`src/rtl/bti_arb2_if.sv`:
```
// Bus-transaction interface: one request channel and one response channel, each valid/ready.
interface bus_trans_if_t #(
    parameter int AW = 32,
    parameter int DW = 32
);
    typedef struct packed {
        logic [AW-1:0] addr;
        logic          wen;
        logic [DW-1:0] wdata;
    } req_pkt_t;

    typedef struct packed {
        logic [DW-1:0] data;
    } rsp_pkt_t;

    logic     req_vld;
    logic     req_rdy;
    req_pkt_t req_pkt;
    logic     rsp_vld;
    logic     rsp_rdy;
    rsp_pkt_t rsp_pkt;

    modport master (output req_vld, req_pkt, rsp_rdy, input req_rdy, rsp_vld, rsp_pkt);
    modport slave  (input req_vld, req_pkt, rsp_rdy, output req_rdy, rsp_vld, rsp_pkt);
endinterface

```
`src/rtl/bti_arb2.sv`:
```
// Two-master bus-transaction arbiter with one outstanding transaction and owner-routed responses.
// Define BTI_ARB_FIXED_PRIO_EN for fixed priority (master 0 wins); default is round-robin.
module bti_arb2 #(
    parameter int AW = 32,
    parameter int DW = 32
) (
    input logic            clk,
    input logic            rst_n,
    bus_trans_if_t.slave   bti_m0,
    bus_trans_if_t.slave   bti_m1,
    bus_trans_if_t.master  bti_s
);
    typedef enum logic [1:0] {IDLE, REQ, RSP} state_t;

    state_t        r_state;
    state_t        w_state_nxt;
    logic          r_gnt;
    logic          w_gnt_nxt;
    logic          w_pref;
    logic          w_any;
    logic          w_sel;
    logic          w_own;
    logic          w_own_req_vld;
    logic          w_s_req_vld;
    logic          w_req_hs;
    logic          w_own_rsp_rdy;
    logic          w_rsp_hs;
    logic [AW-1:0] w_req_addr;
    logic          w_req_wen;
    logic [DW-1:0] w_req_wdata;
    logic [DW-1:0] w_rsp_data;

`ifdef BTI_ARB_FIXED_PRIO_EN
    assign w_pref = 1'b0;
`else
    logic r_rr_ptr;

    // After a completed transaction the other master becomes preferred.
    always_ff @(posedge clk) begin
        if (!rst_n) begin
            r_rr_ptr <= 1'b0;
        end else if (w_rsp_hs) begin
            r_rr_ptr <= ~r_gnt;
        end
    end

    assign w_pref = r_rr_ptr;
`endif

    assign w_any = bti_m0.req_vld | bti_m1.req_vld;
    assign w_sel = (bti_m0.req_vld & bti_m1.req_vld) ? w_pref : bti_m1.req_vld;
    assign w_own = (r_state == IDLE) ? w_sel : r_gnt;

    assign w_own_req_vld = w_own ? bti_m1.req_vld : bti_m0.req_vld;
    assign w_s_req_vld   = (r_state != RSP) & w_own_req_vld;
    assign w_req_hs      = w_s_req_vld & bti_s.req_rdy;

    assign w_req_addr  = w_own ? bti_m1.req_pkt.addr  : bti_m0.req_pkt.addr;
    assign w_req_wen   = w_own ? bti_m1.req_pkt.wen   : bti_m0.req_pkt.wen;
    assign w_req_wdata = w_own ? bti_m1.req_pkt.wdata : bti_m0.req_pkt.wdata;

    assign bti_s.req_vld       = w_s_req_vld;
    assign bti_s.req_pkt.addr  = w_req_addr;
    assign bti_s.req_pkt.wen   = w_req_wen;
    assign bti_s.req_pkt.wdata = w_req_wdata;
    assign bti_m0.req_rdy      = w_req_hs & ~w_own;
    assign bti_m1.req_rdy      = w_req_hs & w_own;

    // Response data is broadcast; only the owner ever sees rsp_vld.
    assign w_own_rsp_rdy        = r_gnt ? bti_m1.rsp_rdy : bti_m0.rsp_rdy;
    assign w_rsp_hs             = (r_state == RSP) & bti_s.rsp_vld & w_own_rsp_rdy;
    assign bti_s.rsp_rdy        = (r_state == RSP) & w_own_rsp_rdy;
    assign bti_m0.rsp_vld       = (r_state == RSP) & ~r_gnt & bti_s.rsp_vld;
    assign bti_m1.rsp_vld       = (r_state == RSP) & r_gnt & bti_s.rsp_vld;
    assign w_rsp_data           = bti_s.rsp_pkt.data;
    assign bti_m0.rsp_pkt.data  = w_rsp_data;
    assign bti_m1.rsp_pkt.data  = w_rsp_data;

    always_comb begin
        w_state_nxt = r_state;
        w_gnt_nxt   = r_gnt;
        case (r_state)
            IDLE: begin
                if (w_any) begin
                    w_gnt_nxt   = w_sel;
                    w_state_nxt = w_req_hs ? RSP : REQ;
                end
            end
            REQ: begin
                if (w_req_hs) begin
                    w_state_nxt = RSP;
                end
            end
            RSP: begin
                if (w_rsp_hs) begin
                    w_state_nxt = IDLE;
                end
            end
            default: w_state_nxt = IDLE;
        endcase
    end

    always_ff @(posedge clk) begin
        if (!rst_n) begin
            r_state <= IDLE;
            r_gnt   <= 1'b0;
        end else begin
            r_state <= w_state_nxt;
            r_gnt   <= w_gnt_nxt;
        end
    end
endmodule

```
`src/flat_wrapper.sv`:
```
// flat-port wrapper written by rule: the top's interface ports become plain ports
module bti_arb2_flat 
#(
    parameter int AW = 32,
    parameter int DW = 32
)
  (clk, rst_n, bti_m0_req_vld, bti_m0_req_pkt, bti_m0_rsp_rdy, bti_m0_req_rdy, bti_m0_rsp_vld, bti_m0_rsp_pkt, bti_m1_req_vld, bti_m1_req_pkt, bti_m1_rsp_rdy, bti_m1_req_rdy, bti_m1_rsp_vld, bti_m1_rsp_pkt, bti_s_req_vld, bti_s_req_pkt, bti_s_rsp_rdy, bti_s_req_rdy, bti_s_rsp_vld, bti_s_rsp_pkt);
  bus_trans_if_t #(.AW(AW), .DW(DW)) bti_m0_i ();
  bus_trans_if_t #(.AW(AW), .DW(DW)) bti_m1_i ();
  bus_trans_if_t #(.AW(AW), .DW(DW)) bti_s_i ();
  input logic clk;
  input logic rst_n;
  input wire logic [$bits(bti_m0_i.req_vld)-1:0] bti_m0_req_vld;
  input wire logic [$bits(bti_m0_i.req_pkt)-1:0] bti_m0_req_pkt;
  input wire logic [$bits(bti_m0_i.rsp_rdy)-1:0] bti_m0_rsp_rdy;
  output wire logic [$bits(bti_m0_i.req_rdy)-1:0] bti_m0_req_rdy;
  output wire logic [$bits(bti_m0_i.rsp_vld)-1:0] bti_m0_rsp_vld;
  output wire logic [$bits(bti_m0_i.rsp_pkt)-1:0] bti_m0_rsp_pkt;
  input wire logic [$bits(bti_m1_i.req_vld)-1:0] bti_m1_req_vld;
  input wire logic [$bits(bti_m1_i.req_pkt)-1:0] bti_m1_req_pkt;
  input wire logic [$bits(bti_m1_i.rsp_rdy)-1:0] bti_m1_rsp_rdy;
  output wire logic [$bits(bti_m1_i.req_rdy)-1:0] bti_m1_req_rdy;
  output wire logic [$bits(bti_m1_i.rsp_vld)-1:0] bti_m1_rsp_vld;
  output wire logic [$bits(bti_m1_i.rsp_pkt)-1:0] bti_m1_rsp_pkt;
  output wire logic [$bits(bti_s_i.req_vld)-1:0] bti_s_req_vld;
  output wire logic [$bits(bti_s_i.req_pkt)-1:0] bti_s_req_pkt;
  output wire logic [$bits(bti_s_i.rsp_rdy)-1:0] bti_s_rsp_rdy;
  input wire logic [$bits(bti_s_i.req_rdy)-1:0] bti_s_req_rdy;
  input wire logic [$bits(bti_s_i.rsp_vld)-1:0] bti_s_rsp_vld;
  input wire logic [$bits(bti_s_i.rsp_pkt)-1:0] bti_s_rsp_pkt;
  assign bti_m0_i.req_vld = bti_m0_req_vld;
  assign bti_m0_i.req_pkt = bti_m0_req_pkt;
  assign bti_m0_i.rsp_rdy = bti_m0_rsp_rdy;
  assign bti_m0_req_rdy = bti_m0_i.req_rdy;
  assign bti_m0_rsp_vld = bti_m0_i.rsp_vld;
  assign bti_m0_rsp_pkt = bti_m0_i.rsp_pkt;
  assign bti_m1_i.req_vld = bti_m1_req_vld;
  assign bti_m1_i.req_pkt = bti_m1_req_pkt;
  assign bti_m1_i.rsp_rdy = bti_m1_rsp_rdy;
  assign bti_m1_req_rdy = bti_m1_i.req_rdy;
  assign bti_m1_rsp_vld = bti_m1_i.rsp_vld;
  assign bti_m1_rsp_pkt = bti_m1_i.rsp_pkt;
  assign bti_s_req_vld = bti_s_i.req_vld;
  assign bti_s_req_pkt = bti_s_i.req_pkt;
  assign bti_s_rsp_rdy = bti_s_i.rsp_rdy;
  assign bti_s_i.req_rdy = bti_s_req_rdy;
  assign bti_s_i.rsp_vld = bti_s_rsp_vld;
  assign bti_s_i.rsp_pkt = bti_s_rsp_pkt;
  bti_arb2 #(.AW(AW), .DW(DW)) u_core (.clk(clk), .rst_n(rst_n), .bti_m0(bti_m0_i), .bti_m1(bti_m1_i), .bti_s(bti_s_i));
endmodule
```
`config.mk`:
```
export PLATFORM = ihp-sg13g2
export DESIGN_NAME = bti_arb2_flat
export DESIGN_NICKNAME = d
export VERILOG_FILES = /design/src/rtl/bti_arb2_if.sv /design/src/rtl/bti_arb2.sv /design/src/flat_wrapper.sv
export SDC_FILE = /design/constraint.sdc
export NUM_CORES = 1
export LEC_CHECK = 0
export ABC_AREA = 1
export ABC_CLOCK_PERIOD_IN_PS = 960
export BUFFER_PORTS_ARGS = -buffer_cell sg13g2_buf_2
export CAP_MARGIN = 10
export CORE_ASPECT_RATIO = 1.75
export CORE_MARGIN = 22
export CORE_UTILIZATION = 26
export CTS_BUF_LIST = sg13g2_buf_2 sg13g2_buf_4 sg13g2_buf_8
export CTS_CLUSTER_DIAMETER = 30
export DETAILED_ROUTE_END_ITERATION = 10
export PLACE_DENSITY = 0.87
export SLEW_MARGIN = 10
export SYNTH_ARGS = -nofsm -noshare
export SYNTH_HDL_FRONTEND = slang
export SYNTH_SLANG_ARGS = --single-unit
```
`constraint.sdc`:
```
create_clock -name clk -period 0.96 [get_ports clk]
set_input_delay 0.096 -clock clk [delete_from_list [all_inputs] [get_ports clk]]
set_output_delay 0.096 -clock clk [all_outputs]
set_load 0.03 [all_outputs]
```
`ihp-sg13g2_excerpts/config.mk`:
```
# From ihp-sg13g2/config.mk (excerpt)
# The design's config.mk overrides what is set with ?=.
export DONT_USE_CELLS += \
sg13g2_lgcp_1 \
sg13g2_sighold \
sg13g2_slgcp_1 \
sg13g2_dfrbp_2
export IO_PLACER_V ?= Metal2
export IO_PLACER_H ?= Metal3
export CORE_MARGIN ?= 17.5
export PLACE_DENSITY ?= 0.65
export MIN_ROUTING_LAYER    ?= Metal2
export MAX_ROUTING_LAYER    ?= Metal5
```
`ihp-sg13g2_excerpts/tech.lef`:
```
# From ihp-sg13g2/lef/sg13g2_tech.lef (excerpt)
LAYER Metal2
  TYPE ROUTING ;
  DIRECTION VERTICAL ;
  PITCH 0.48 ;
  WIDTH 0.20 ;
END Metal2
LAYER Metal3
  TYPE ROUTING ;
  DIRECTION HORIZONTAL ;
  PITCH 0.42 ;
  WIDTH 0.20 ;
END Metal3
LAYER Metal4
  TYPE ROUTING ;
  DIRECTION VERTICAL ;
  PITCH 0.48 ;
  WIDTH 0.20 ;
END Metal4
LAYER Metal5
  TYPE ROUTING ;
  DIRECTION HORIZONTAL ;
  PITCH 0.42 ;
  WIDTH 0.20 ;
END Metal5
# From ihp-sg13g2/lef/sg13g2_stdcell.lef (excerpt)
SITE CoreSite
  CLASS CORE ;
  SIZE 0.48 BY 3.78 ;
END CoreSite
```
`ihp-sg13g2_excerpts/setRC.tcl`:
```
# From ihp-sg13g2/setRC.tcl (excerpt)
# Resistance in kohm and capacitance in pF, per um of wire. Final timing uses extracted values instead.
set_layer_rc -layer Metal2 -resistance 2.53519E-03 -capacitance 1.69121E-04
set_layer_rc -layer Metal3 -resistance 1.54329E-03 -capacitance 1.82832E-04
set_layer_rc -layer Metal4 -resistance 6.31424E-04 -capacitance 1.66454E-04
set_layer_rc -layer Metal5 -resistance 6.84051E-04 -capacitance 8.57431E-05
set_wire_rc -signal -resistance 2.07259E-03 -capacitance 1.73072E-04
set_wire_rc -clock -resistance 2.48603E-03 -capacitance 1.44812E-04
```
`ihp-sg13g2_excerpts/cells.lib`:
```
/* Parts of the Liberty data used for synthesis and timing (excerpt, values as in the source).
   Cells: for some kinds of gate, the type with the most instances after synthesis of run 1. Some
   cells of the worst setup path after layout of run 1 are included. Some of that path's arcs have
   their delay table, with only the index points near the path's slews and loads. Where several
   tables fit an arc's edges, the slowest sets its delay; tables that set no delay on this path are
   left out. Further tables are examples, with their first few index points only. Everything else is
   left out. */
/* ihp-sg13g2/lib/sg13g2_stdcell_typ_1p20V_25C.lib */
library (sg13g2_stdcell_typ_1p20V_25C) {
  delay_model : table_lookup;
  capacitive_load_unit (1,pf);
  leakage_power_unit : "1pW";
  time_unit : "1ns";
  voltage_unit : "1V";
  nom_temperature : 25;
  nom_voltage : 1.2;
  operating_conditions (sg13g2_stdcell_typ_1p20V_25C) {
    process : 1;
    temperature : 25;
    voltage : 1.2;
  }
  power_lut_template (POWER_7x7ds1) {
    variable_1 : input_transition_time;
    variable_2 : total_output_net_capacitance;
  }
  lu_table_template (TIMING_DELAY_7x7ds1) {
    variable_1 : input_net_transition;
    variable_2 : total_output_net_capacitance;
  }
  cell (sg13g2_and2_2) {
    area : 10.8864;
    pin (X) {
      direction : "output";
      function : "(A*B)";
      timing () {
        related_pin : "B";
        timing_sense : positive_unate;
        timing_type : combinational;
        cell_rise (TIMING_DELAY_7x7ds1) {
          index_1 ("0.0186, 0.0966");
          index_2 ("0.001, 0.0468");
          values ( \
            "0.0863817, 0.164218", \
            "0.119986, 0.198528" \
          );
        }
      }
    }
    pin (A) {
      direction : "input";
      capacitance : 0.00253864;
    }
    pin (B) {
      direction : "input";
      capacitance : 0.00255322;
    }
  }
  cell (sg13g2_buf_1) {
    area : 7.2576;
    cell_leakage_power : 110.317;
    pin (X) {
      direction : "output";
      function : "A";
    }
    pin (A) {
      direction : "input";
      capacitance : 0.00226339;
    }
  }
  cell (sg13g2_buf_8) {
    area : 23.5872;
    pin (X) {
      direction : "output";
      function : "A";
      timing () {
        related_pin : "A";
        timing_sense : positive_unate;
        timing_type : combinational;
        cell_fall (TIMING_DELAY_7x7ds1) {
          index_1 ("0.0186, 0.0966");
          index_2 ("0.001, 0.1872");
          values ( \
            "0.0630408, 0.128584", \
            "0.100198, 0.166951" \
          );
        }
      }
    }
    pin (A) {
      direction : "input";
      capacitance : 0.00856578;
    }
  }
  cell (sg13g2_dfrbpq_2) {
    area : 50.8032;
    pin (Q) {
      direction : "output";
      function : "IQ";
      timing () {
        related_pin : "CLK";
        timing_sense : non_unate;
        timing_type : rising_edge;
        cell_fall (TIMING_DELAY_7x7ds1) {
          index_1 ("0.0186, 0.0966, 0.174");
          index_2 ("0.001, 0.0468");
          values ( \
            "0.166796, 0.229169", \
            "0.204373, 0.266674", \
            "0.229688, 0.291984" \
          );
        }
      }
    }
    pin (CLK) {
      direction : "input";
      capacitance : 0.00277906;
    }
    pin (D) {
      direction : "input";
      capacitance : 0.00142328;
    }
    pin (RESET_B) {
      direction : "input";
      capacitance : 0.00513072;
    }
    ff (IQ,IQN) {
      clear : "RESET_B'";
      clocked_on : "CLK";
      next_state : "D";
    }
  }
  cell (sg13g2_inv_1) {
    area : 5.4432;
    cell_leakage_power : 63.0032;
    pin (Y) {
      direction : "output";
      function : "!(A)";
    }
    pin (A) {
      direction : "input";
      capacitance : 0.00286745;
    }
  }
  cell (sg13g2_inv_2) {
    area : 7.2576;
    pin (Y) {
      direction : "output";
      function : "!(A)";
      timing () {
        related_pin : "A";
        timing_sense : negative_unate;
        timing_type : combinational;
        cell_rise (TIMING_DELAY_7x7ds1) {
          index_1 ("0.0186, 0.0966");
          index_2 ("0.001, 0.0468");
          values ( \
            "0.0178818, 0.0843021", \
            "0.0336635, 0.126716" \
          );
        }
      }
    }
    pin (A) {
      direction : "input";
      capacitance : 0.00567488;
    }
  }
  cell (sg13g2_mux2_1) {
    area : 18.144;
    cell_leakage_power : 246.339;
    pin (X) {
      direction : "output";
      function : "(!S*A0)+(S*A1)";
      internal_power () {
        related_pin : "S";
        rise_power (POWER_7x7ds1) {
          index_1 ("0.0186, 0.0966, 0.174");
          index_2 ("0.001, 0.0234, 0.039");
          values ( \
            "0.00907677, 0.00945737, 0.00948487", \
            "0.00898543, 0.00934673, 0.00940513", \
            "0.00895423, 0.00924473, 0.00930633" \
          );
        }
      }
    }
    pin (A0) {
      direction : "input";
      capacitance : 0.00278055;
    }
    pin (A1) {
      direction : "input";
      capacitance : 0.00288461;
    }
    pin (S) {
      direction : "input";
      capacitance : 0.00505031;
    }
  }
  cell (sg13g2_mux2_2) {
    area : 19.9584;
    pin (X) {
      direction : "output";
      function : "(!S*A0)+(S*A1)";
      timing () {
        related_pin : "S";
        timing_sense : negative_unate;
        timing_type : combinational;
        when : "(A0 * !A1)";
        cell_fall (TIMING_DELAY_7x7ds1) {
          index_1 ("0.0186, 0.0966");
          index_2 ("0.001, 0.0468");
          values ( \
            "0.15996, 0.238554", \
            "0.193317, 0.272163" \
          );
        }
      }
    }
    pin (A0) {
      direction : "input";
      capacitance : 0.00277208;
    }
    pin (A1) {
      direction : "input";
      capacitance : 0.00287527;
    }
    pin (S) {
      direction : "input";
      capacitance : 0.00504218;
    }
  }
  cell (sg13g2_nand3_1) {
    area : 9.072;
    cell_leakage_power : 87.1848;
    pin (Y) {
      direction : "output";
      function : "!(A*B*C)";
    }
    pin (A) {
      direction : "input";
      capacitance : 0.00287977;
    }
    pin (B) {
      direction : "input";
      capacitance : 0.00300949;
    }
    pin (C) {
      direction : "input";
      capacitance : 0.00297917;
    }
  }
  cell (sg13g2_nor2_2) {
    area : 10.8864;
    pin (Y) {
      direction : "output";
      function : "!(A+B)";
      timing () {
        related_pin : "A";
        timing_sense : negative_unate;
        timing_type : combinational;
        cell_rise (TIMING_DELAY_7x7ds1) {
          index_1 ("0.0186, 0.0966, 0.174");
          index_2 ("0.001, 0.0234");
          values ( \
            "0.0393946, 0.106203", \
            "0.0627281, 0.136898", \
            "0.0745904, 0.16073" \
          );
        }
      }
    }
    pin (A) {
      direction : "input";
      capacitance : 0.00580332;
    }
    pin (B) {
      direction : "input";
      capacitance : 0.00560432;
    }
  }
}
```
* Cells and area after synthesis of run 1, for the excerpt's cell types
** Cells by type
- mux2_1 :: count 65, area of all instances 1179.4 um2
- buf_1 :: count 65, area of all instances 471.7 um2
- nand3_1 :: count 8, area of all instances 72.6 um2
- inv_1 :: count 7, area of all instances 38.1 um2
- buf_8 :: count 5, area of all instances 117.9 um2
- inv_2 :: count 2, area of all instances 14.5 um2
- nor2_2 :: count 1, area of all instances 10.9 um2
- types not in the excerpt (12) :: count 28, area of all instances 513.5 um2
- all cells :: count 181, area of all instances 2418.6 um2

* Cell delays on the worst setup path of the routed design of run 1
Extracted parasitics: loads include the wires, and delays are computed at the effective capacitance, not at the whole load.
** Launch
- Path kind :: flip-flop to output port
- Launch clock arrival :: 0.1558 ns
** Arcs
- dfrbpq_2 :: arc CLK to Q, edges rise to fall, wire delay to the input 0.0000 ns, slew at the input 0.0287 ns, fanout 2, load capacitance 0.0106 pF, cell delay 0.1847 ns, arrival at the output 0.3404 ns
- nor2_2 :: arc A to Y, edges fall to rise, wire delay to the input 0.0001 ns, slew at the input 0.0299 ns, fanout 3, load capacitance 0.0133 pF, cell delay 0.0799 ns, arrival at the output 0.4205 ns
- nor2_2 :: arc B to Y, edges rise to fall, wire delay to the input 0.0002 ns, slew at the input 0.0713 ns, fanout 2, load capacitance 0.0099 pF, cell delay 0.0490 ns, arrival at the output 0.4697 ns
- inv_2 :: arc A to Y, edges fall to rise, wire delay to the input 0.0001 ns, slew at the input 0.0317 ns, fanout 2, load capacitance 0.0058 pF, cell delay 0.0280 ns, arrival at the output 0.4978 ns
- and2_2 :: arc B to X, edges rise to rise, wire delay to the input 0.0000 ns, slew at the input 0.0213 ns, fanout 4, load capacitance 0.0383 pF, cell delay 0.1504 ns, arrival at the output 0.6482 ns
- buf_16 :: arc A to X, edges rise to rise, wire delay to the input 0.0007 ns, slew at the input 0.0931 ns, fanout 7, load capacitance 0.1205 pF, cell delay 0.1152 ns, arrival at the output 0.7641 ns
- buf_16 :: arc A to X, edges rise to rise, wire delay to the input 0.0001 ns, slew at the input 0.0447 ns, fanout 7, load capacitance 0.0477 pF, cell delay 0.0777 ns, arrival at the output 0.8419 ns
- mux2_2 :: arc S to X, edges rise to fall, wire delay to the input 0.0006 ns, slew at the input 0.0264 ns, fanout 1, load capacitance 0.0170 pF, cell delay 0.1906 ns, arrival at the output 1.0331 ns
- buf_8 :: arc A to X, edges fall to fall, wire delay to the input 0.0004 ns, slew at the input 0.0558 ns, fanout 1, load capacitance 0.0365 pF, cell delay 0.0930 ns, arrival at the output 1.1265 ns
** At the end point
- Arrival :: 1.1276 ns
- Required time :: 0.8640 ns
- Slack :: -0.2636 ns

==> impl_metrics.yaml, run 1 <==
critical_path:
  critical_path.max_stage_delay_ns: 0.19
  reg2reg_slack_ns: -0.04
  cp_cell_sequence: "nor2_2 -> nor2_2 -> inv_2 -> and2_2 -> buf_16 -> buf_16 -> mux2_2 -> buf_8"
  crit_fanout: 7
  crit_path_end_kind: "output port"
  r2r_end: "u_core.r_state[0]"
  critPathRequiredTime_ns: 0.86
  slowest_stage: "mux2_2"
  critPathLaunchType: "flop"
  crit_arrival_ns: 1.13
  reg2reg_depth: 9
  r2r-start: "u_core.r_state[0]"
  worstSetupPathType: "reg -> out"
floorplan:
  dieWidth_um: 117
  dieArea_mm2: 0.0201
  start_util_pct: 26.8
  ios: 305
  die_y_um: 172
  nWellTaps: 0
  rows: 33
  core_area_mm2: 0.00904
timing:
  timing.fmax_mhz: 817
  fin_crit_sh_pct: 127
  holdWs_ns: 0.119
  worst_slew_margin_rel_pct: 93.9
  drv_slew: 0
  drv_fanout: 0
  worst_pin_slew_ns: 0.154
  fin_ws_ns: -0.264
  layout_min_cycle_time_ns: 1.22
  clock_skew_ns: 0.00360
  hold_viol_final: 0
  finalSetupTns_ns: -16.37
  rsz0062_at_grt: "true"
  setup-violations-final: 71
placement:
  dpl.hpwl_mm: 11.3
  placed_area_mm2: 0.00398
  portBuffers: 208
  gp_congestion: 0.664
layout:
  area_growth_pct: 120
  nFillCells: 439
  drive_above_1_share_pct: 76.0
  fin_util_pct: 58.7
  fin_nets: 530
  design_area_mm2: 0.00531
  n_antenna_cell: 0
synthesis:
  yosysWarnings: 1
  ys_types: 19
  ys_ff_latch: 4
  yosysSeqAreaShare_pct: 8.10
  syn_inst: 181
  synth.area.top_cells: "mux2_1 (49%), buf_1 (20%), dfrbpq_1 (8.1%)"
  synthesis.area_mm2: 0.00242
  avgSynthCellArea_um2: 13.4
  synth_top_area_share_pct: 48.8
  synth_top_area_cell: "mux2_1"
route:
  drt_iter0_markers: 85
  drc_errors: 0
  via_per_inst: 5.17
  ant_nets: 0
  vias: 1856
  dr.pass1.iters: 4
  wl_per_cell_um: 37.6
  wl_mm: 13.5
cts:
  worstSkewPairLatency_ns: 0.16
  cts_sinks: 4
  root_buffer: "buf_4"
  clock_path_buffers: 2
  cts_tree: "built"
  cts_buffers: 3
  cts_max_level: 1
  clk_pin_slew_ns: 0.03
status:
  failed_checks: "negative setup slack"
  status: "finished with violations"
power_and_ir_drop:
  power_mw: 2.48
  power.leakage_nw: 315
  vdd_ir_drop_max_v: 0.00499
  p_per_area_mw_per_mm2: 466
min_path:
  min_path_cells: 3
  worstHoldStart: "rst_n"
  hold_class: "in -> reg"
  hold_path_end: "u_core.r_rr_ptr"
global_routing:
  antenna_found_initial: 0
  grt_pass1_wl_mm: 17.7
  grt_max_degree: 9
  grt_pass1_vias: 1866
  track_usage_pct: 8.68
  gr-total-overflow: 0
flow_run:
  max_cap_violations: 0
[logic make-up after synthesis]
logic type	synth area share (%)
AND/OR/NAND/NOR	8.78
buffers and inverters	32.2
multiplexers	48.8
AO/OA/AOI/OAI	1.88
other	0.300
flip-flops	8.10
[cell usage in the layout (no fill, tap or decap)]
master | netlist | routed
nor3_2 | 0 | 1
inv_1 | 7 | 4
buf_4 | 0 | 5
buf_2 | 0 | 157
a21oi_2 | 0 | 2
and2_2 | 0 | 2
nor2_2 | 1 | 4
nand2_2 | 1 | 6
nand4_1 | 1 | 1
nor4_2 | 0 | 2
inv_2 | 2 | 5
buf_16 | 3 | 10
tiehi | 1 | 4
dfrbpq_2 | 0 | 2
dfrbpq_1 | 4 | 2
buf_1 | 65 | 16
mux2_1 | 65 | 48
o21ai_1 | 1 | 1
nand3_1 | 8 | 8
mux2_2 | 0 | 17
a21oi_1 | 4 | 2
buf_8 | 5 | 60
[flip-flops by register name, summed over array words and instances, names as in the netlist]
name	cells
u_core.r_state	2
u_core.r_gnt	1
u_core.r_rr_ptr	1
[through the flow]
stage / worst slack (ns) / std cells
final: -0.264 / 359
after global routing: -0.325 / 359
after global placement: -0.131 / 343
after CTS: -0.269 / 353
after floorplan: -0.0183 / 184
after detailed placement: -0.159 / 343
[how the worst max path moves through the flow]
stage | end | slack (ns) | startpoint
finish | bti_s_req_pkt[54] | -0.26 | u_core.r_state[0]
floorplan | bti_s_req_pkt[38] | -0.02 | u_core.r_state[1]
detailed placement | bti_s_req_pkt[54] | -0.16 | u_core.r_state[1]
CTS | bti_s_req_pkt[11] | -0.27 | u_core.r_state[0]
global placement | bti_s_req_pkt[30] | -0.13 | u_core.r_state[1]
global route | bti_s_req_pkt[63] | -0.33 | u_core.r_state[0]
[synthesized netlist by cell type]
master and instances:
buf_8 5, nor2_2 1, nand2_1 5, a21oi_1 4
nor4_1 2, nand3_1 8, tiehi 1, buf_1 65
and2_1 2, inv_1 7, inv_2 2, buf_16 3
o21ai_1 1, nand2_2 1, dfrbpq_1 4, nor3_1 1
nand4_1 1, nor2_1 3, mux2_1 65
[layer usage]
layer / vias up / share of wire, % / global-route usage (%) / wire [um]
Metal1: 905 / - / - / -
Metal5: - / 0 / 0 / 0
Metal3: 30 / 49 / 14.7 / 6650
Metal4: 0 / 1.4 / 0 / 184
Metal2: 921 / 49 / 20.8 / 6670
[final cells by class]
type	instances	area [um2]	area share [%]
Clock buffer	4	52.6	0.991
Inverter	9	58.1	1.09
Multi-Input combinational cell	94	1540	29.0
Sequential cell	4	200	3.76
Tie cell	4	29.0	0.547
Timing Repair Buffer	244	3430	64.6
[critical path, delay by kind of cell (launching register included)]
kind	cells	cell delay, ns
buffers and inverters	4	0.32
and+or+nand+nor	3	0.28
muxes	1	0.19
DFF	1	0.18
[where the power goes]
group | switching (mW) | total [mW] | internal (mW)
Sequential | 0.00542 | 0.254 | 0.249
Combinational | 0.803 | 2.03 | 1.23
Clock | 0.0585 | 0.192 | 0.133
[timing repair]
action,in CTS,in global routing
setup buffers,7,6
setup endpoints to repair,73,74
hold buffers,0,0
pin swaps,9,11
gates resized for setup,138,12
Note: power is estimated with default switching activity, not from simulation.
==> run 2: changes to the inputs <==
CORE_MARGIN = default   (was 22)
==> run 2 against run 1 <==
Effect of this change:
- the flow still finishes with violations (negative setup slack)
- clock skew is 0.0014 ns lower
- die area is 13% lower
- flip-flop and latch count stayed put
- largest power group unchanged
- critical endpoint is now bti_s_req_pkt[6]
- sequential share of layout area is 0.084 points lower
- setup slack worse by 0.039 ns
- total power is 1.1% higher
- combinational power hardly changed
- sequential power hardly changed
- maximum frequency is 3.1% lower
- highest routed layer unchanged
- core utilization is 1.3 points higher
==> impl_metrics.yaml, run 2 (same netlist as run 1, synthesis figures left out) <==
status:
  status: "finished with violations"
  failed_checks: "negative setup slack"
critical_path:
  worstSetupPathType: "reg -> out"
  critPathRequiredTime_ns: 0.86
  crit_path_end_kind: "output port"
  crit_arrival_ns: 1.17
  critPathLaunchType: "flop"
  reg2reg_depth: 11
  crit_fanout: 8
global_routing:
  grt_max_degree: 9
  antenna_found_initial: 0
  gr-total-overflow: 0
  track_usage_pct: 8.55
  grt_pass1_vias: 1969
  grt_pass1_wl_mm: 15.9
power_and_ir_drop:
  power.leakage_nw: 314
  p_per_area_mw_per_mm2: 461
  vdd_ir_drop_max_v: 0.00254
placement:
  gp_congestion: 0.639
  portBuffers: 208
  dpl.hpwl_mm: 9.83
  place_ws_ns: -0.193
  dp_cells: 343
cts:
  cts_buffers: 3
  cts_tree: "built"
  clock_path_buffers: 2
  cts_max_level: 1
  worstSkewPairLatency_ns: 0.16
  clk_pin_slew_ns: 0.03
  cts_sinks: 4
  root_buffer: "buf_4"
  hold_buffers: 0
timing:
  fin_crit_sh_pct: 132
  worst_slew_margin_rel_pct: 94.4
  setup-violations-final: 73
  layout_min_cycle_time_ns: 1.26
  clock_skew_ns: 0.00219
  drv_slew: 0
  timing.fmax_mhz: 792
  rsz0062_at_grt: "true"
  worst_pin_slew_ns: 0.140
  hold_viol_final: 0
  fin_ws_ns: -0.303
  drv_fanout: 0
route:
  wl_per_cell_um: 34.9
  ant_nets: 0
  dr.pass1.iters: 4
  drt_iter0_markers: 119
  drc_errors: 0
  via_per_inst: 5.17
  vias: 1896
  wl_mm: 12.8
layout:
  top_regs: "u_core.r_state (2), u_core.r_gnt (1), u_core.r_rr_ptr (1)"
  fin_nets: 538
  nFillCells: 416
  multi_input_area_mm2: 0.00153
  n_antenna_cell: 0
  fin_cells: 367
  drive_above_1_share_pct: 73.8
  regMostFlops: "u_core.r_state"
  final_common_cell: "buf_2"
  layout_common_cells: "buf_2 (148), buf_8 (72), mux2_1 (48)"
  seq_area_um2: 200
  area_growth_pct: 125
  largest_register_ffs: 2
flow_run:
  max_cap_violations: 0
floorplan:
  rows: 33
  ios: 305
  dieArea_mm2: 0.0175
  nWellTaps: 0
  start_util_pct: 26.8
  core_area_mm2: 0.00904
  dieWidth_um: 108
  die_y_um: 163
min_path:
  min_path_cells: 3
  hold_class: "in -> reg"
-- run 2: final timing paths --
path,end,slack [ns],startpoint
max,bti_s_req_pkt[6],-0.30,u_core.r_state[1]
min reg2reg,u_core.r_rr_ptr,0.37,u_core.r_rr_ptr
max reg2reg,u_core.r_state[0],-0.10,u_core.r_state[1]
min,u_core.r_rr_ptr,0.11,rst_n
-- run 2: layout make-up --
type	instances	area share (%)
inverter	9	1.14
tie	4	0.535
multi-input combinational	94	28.3
sequential	4	3.68
clock buffer	4	0.969
timing repair buffer	252	65.4
-- run 2: timing repair --
item | CTS | global route
setup buffers | 15 | 10
pin swaps | 11 | 10
resized for setup | 101 | 70
endpoints found under the setup margin | 72 | 75
-- run 2: per-stage QoR --
step	cell area, um2	TNS (ns)	power [mW]	utilization, %	hold WS [ns]
after detailed placement	3940	-8.40	1.60	43.5	0.192
after global routing	5430	-24.04	2.59	60.1	0.131
after floorplan	2480	-0.303	1.31	-	0.183
final	5430	-18.40	2.50	60.1	0.105
after global placement	3940	-6.30	1.57	43.5	0.192
after CTS	4730	-16.24	2.09	52.3	0.103
-- run 2: critical path: stages, from the launching register on --
cell	delay (ns)
dfrbpq_2	0.19
nor2_2	0.08
nand3_1	0.11
and2_2	0.17
buf_8	0.11
buf_16	0.08
mux2_1	0.15
buf_4	0.12
-- run 2: power breakdown --
part / switching [mW] / internal (mW)
sequential: 0.00617 / 0.249
clock: 0.0517 / 0.133
combinational: 0.805 / 1.26
-- run 2: per-layer routing --
layer / wire [um] / track usage, %
Metal5: 0 / 0
Metal3: 6090 / 14.2
Metal2: 6500 / 20.4
Metal4: 233 / 0.160
==> run 3: changes to the inputs <==
ABC_AREA = default   (was 1)
PLACE_DENSITY = 0.86   (was 0.87)
==> run 3 against run 2 <==
Effect of this change:
- the run still ends with negative setup slack unresolved
- global-route usage up 0.27 points
- critical endpoint is now bti_s_req_pkt[34]
- register-to-register slack better by 0.06 ns
- via count down 4.6%
- sequential share of layout area up 0.26 points
- worst hold slack better by 0.011 ns
==> impl_metrics.yaml, run 3 <==
route:
  drt_iter0_markers: 142
  routed.top_layer: "Metal4"
  wl_mm: 12.0
  wl_metal4_um: 284
  vias: 1808
  via_per_inst: 4.98
  metal2_length_mm: 5.71
  metal3_length_mm: 6.01
  dr.pass1.iters: 4
  wl_per_cell_um: 33.1
  ant_nets: 0
  drc_errors: 0
synthesis:
  synth_top_area_share_pct: 43.5
  synth_common_cells: "buf_1 (65), mux2_1 (59), mux2_2 (7)"
  yosysSeqAreaShare_pct: 7.96
  synth_comb_area_leader: "multiplexers"
  ys_ff_latch: 4
  yosysMostFrequentCell: "buf_1"
  ys_types: 21
  synth_top_area_cell: "mux2_1"
  yosysWarnings: 1
  synth-xor-area-share_pct: 0
  synthesis.area_mm2: 0.00246
  synth.area.top_cells: "mux2_1 (43%), buf_1 (19%), dfrbpq_1 (8.0%)"
  syn_inst: 181
  avgSynthCellArea_um2: 13.6
  muxShareOfSynthArea_pct: 49.2
  yosys.area_share.simple_pct: 8.70
  synth_compound_area_share_pct: 3.02
  synthFlopType: "dfrbpq_1"
layout:
  area_growth_pct: 104
  layout_common_cells: "buf_2 (141), buf_4 (58), mux2_2 (35)"
  final_common_cell: "buf_2"
  fin_cells: 363
  regMostFlops: "u_core.r_state"
  top_regs: "u_core.r_state (2), u_core.r_gnt (1), u_core.r_rr_ptr (1)"
  fin_nets: 535
  largest_register_ffs: 2
  nFillCells: 473
  drive_above_1_share_pct: 76.3
  n_antenna_cell: 0
timing:
  hold_viol_final: 0
  finalSetupTns_ns: -17.96
  timing.fmax_mhz: 799
  worst_pin_slew_ns: 0.166
  rsz0062_at_grt: "true"
  setup-violations-final: 70
  fin_ws_ns: -0.292
  holdWs_ns: 0.116
  fin_crit_sh_pct: 130
  clock_skew_ns: 0.00585
  drv_fanout: 0
  layout_min_cycle_time_ns: 1.25
  drv_slew: 0
  worst_slew_margin_rel_pct: 93.4
cts:
  hold_buffers: 0
  cts_buffers: 3
  cts_sinks: 4
  cts_max_level: 1
  root_buffer: "buf_4"
  clock_path_buffers: 2
  clk_pin_slew_ns: 0.03
  cts_tree: "built"
  worstSkewPairLatency_ns: 0.16
global_routing:
  grt_pass1_wl_mm: 16.5
  antenna_found_initial: 0
  gr-total-overflow: 0
  grt_max_degree: 9
  grt_pass1_vias: 1969
  track_usage_pct: 8.82
critical_path:
  crit_path_end_kind: "output port"
  critPathLaunchType: "flop"
  crit_arrival_ns: 1.16
  worstSetupPathType: "reg -> out"
  critPathRequiredTime_ns: 0.86
  crit_fanout: 5
floorplan:
  core_area_mm2: 0.00910
  dieWidth_um: 109
  dieArea_mm2: 0.0178
  ios: 305
  die_y_um: 164
  rows: 33
  start_util_pct: 27.1
  nWellTaps: 0
placement:
  dp_cells: 343
  portBuffers: 208
  dpl.hpwl_mm: 9.95
  gp_congestion: 0.664
flow_run:
  max_cap_violations: 0
power_and_ir_drop:
  p_per_area_mw_per_mm2: 428
  power.leakage_nw: 327
  vdd_ir_drop_max_v: 0.00519
status:
  status: "finished with violations"
  failed_checks: "negative setup slack"
min_path:
  hold_class: "in -> reg"
## run 3: changes by cell type after synthesis, moves of 3 or more
cell,before,now
inv_1,7,4
mux2_2,0,7
nand3_1,8,2
and2_1,2,5
o21ai_1,1,5
mux2_1,65,59
## run 3: metrics by stage
step | area (um2) | power, mW | worst slack (ns) | utilization [%]
after floorplan | 2550 | 1.29 | -0.0545 | -
after global placement | 4020 | 1.55 | -0.239 | 44.2
after detailed placement | 4020 | 1.58 | -0.242 | 44.2
after CTS | 4790 | 2.03 | -0.289 | 52.6
after global routing | 5020 | 2.23 | -0.382 | 55.2
final | 5020 | 2.15 | -0.292 | 55.2
## run 3: cells by family after synthesis
| kind of cell | after synthesis |
|---|---|
| compound gates | 8 |
| simple gates | 25 |
| buf+inv | 77 |
| other cells | 1 |
| mux | 66 |
| flops | 4 |
## run 3: power by group
group,switching [mW],internal (mW)
registers,0.00540,0.248
logic,0.707,1.03
clock network,0.0512,0.113
## run 3: routing by layer
metal   GRT usage [%]  vias to the layer above
Metal1              -                      911
Metal2           20.7                      860
Metal3           14.7                       37
Metal4          0.835                        0
Metal5              0                        -
## run 3: worst max-delay path: stages, from the launching register on
cell	delay (ns)
dfrbpq_1	0.18
or2_1	0.12
o21ai_1	0.11
buf_2	0.13
buf_8	0.10
buf_16	0.08
mux2_2	0.18
buf_8	0.09
## run 3: area by class of cell
| cell class | count | area (um2) | area share [%] |
|---|---|---|---|
| inverter | 4 | 21.8 | 0.434 |
| sequential | 4 | 198 | 3.94 |
| tie | 4 | 29.0 | 0.578 |
| clock buffer | 3 | 43.5 | 0.867 |
| multi-input combinational | 99 | 1570 | 31.3 |
| timing repair buffer | 249 | 3160 | 62.9 |
## run 3: what timing repair did
item | 4_1_cts | 5_1_grt
endpoints found under the setup margin | 71 | 73
setup buffers | 13 | 8
pin swaps | 7 | 7
resized for setup | 101 | 25
## run 3: final timing paths
check / from / to / slack (ns) / cells after the start
hold / removal: rst_n / u_core.r_gnt / 0.12 / 2
setup / recovery: u_core.r_state[0] / bti_s_req_pkt[34] / -0.29 / 7
setup reg to reg: u_core.r_gnt / u_core.r_state[0] / -0.04 / 8
hold reg to reg: u_core.r_rr_ptr / u_core.r_rr_ptr / 0.39 / 3
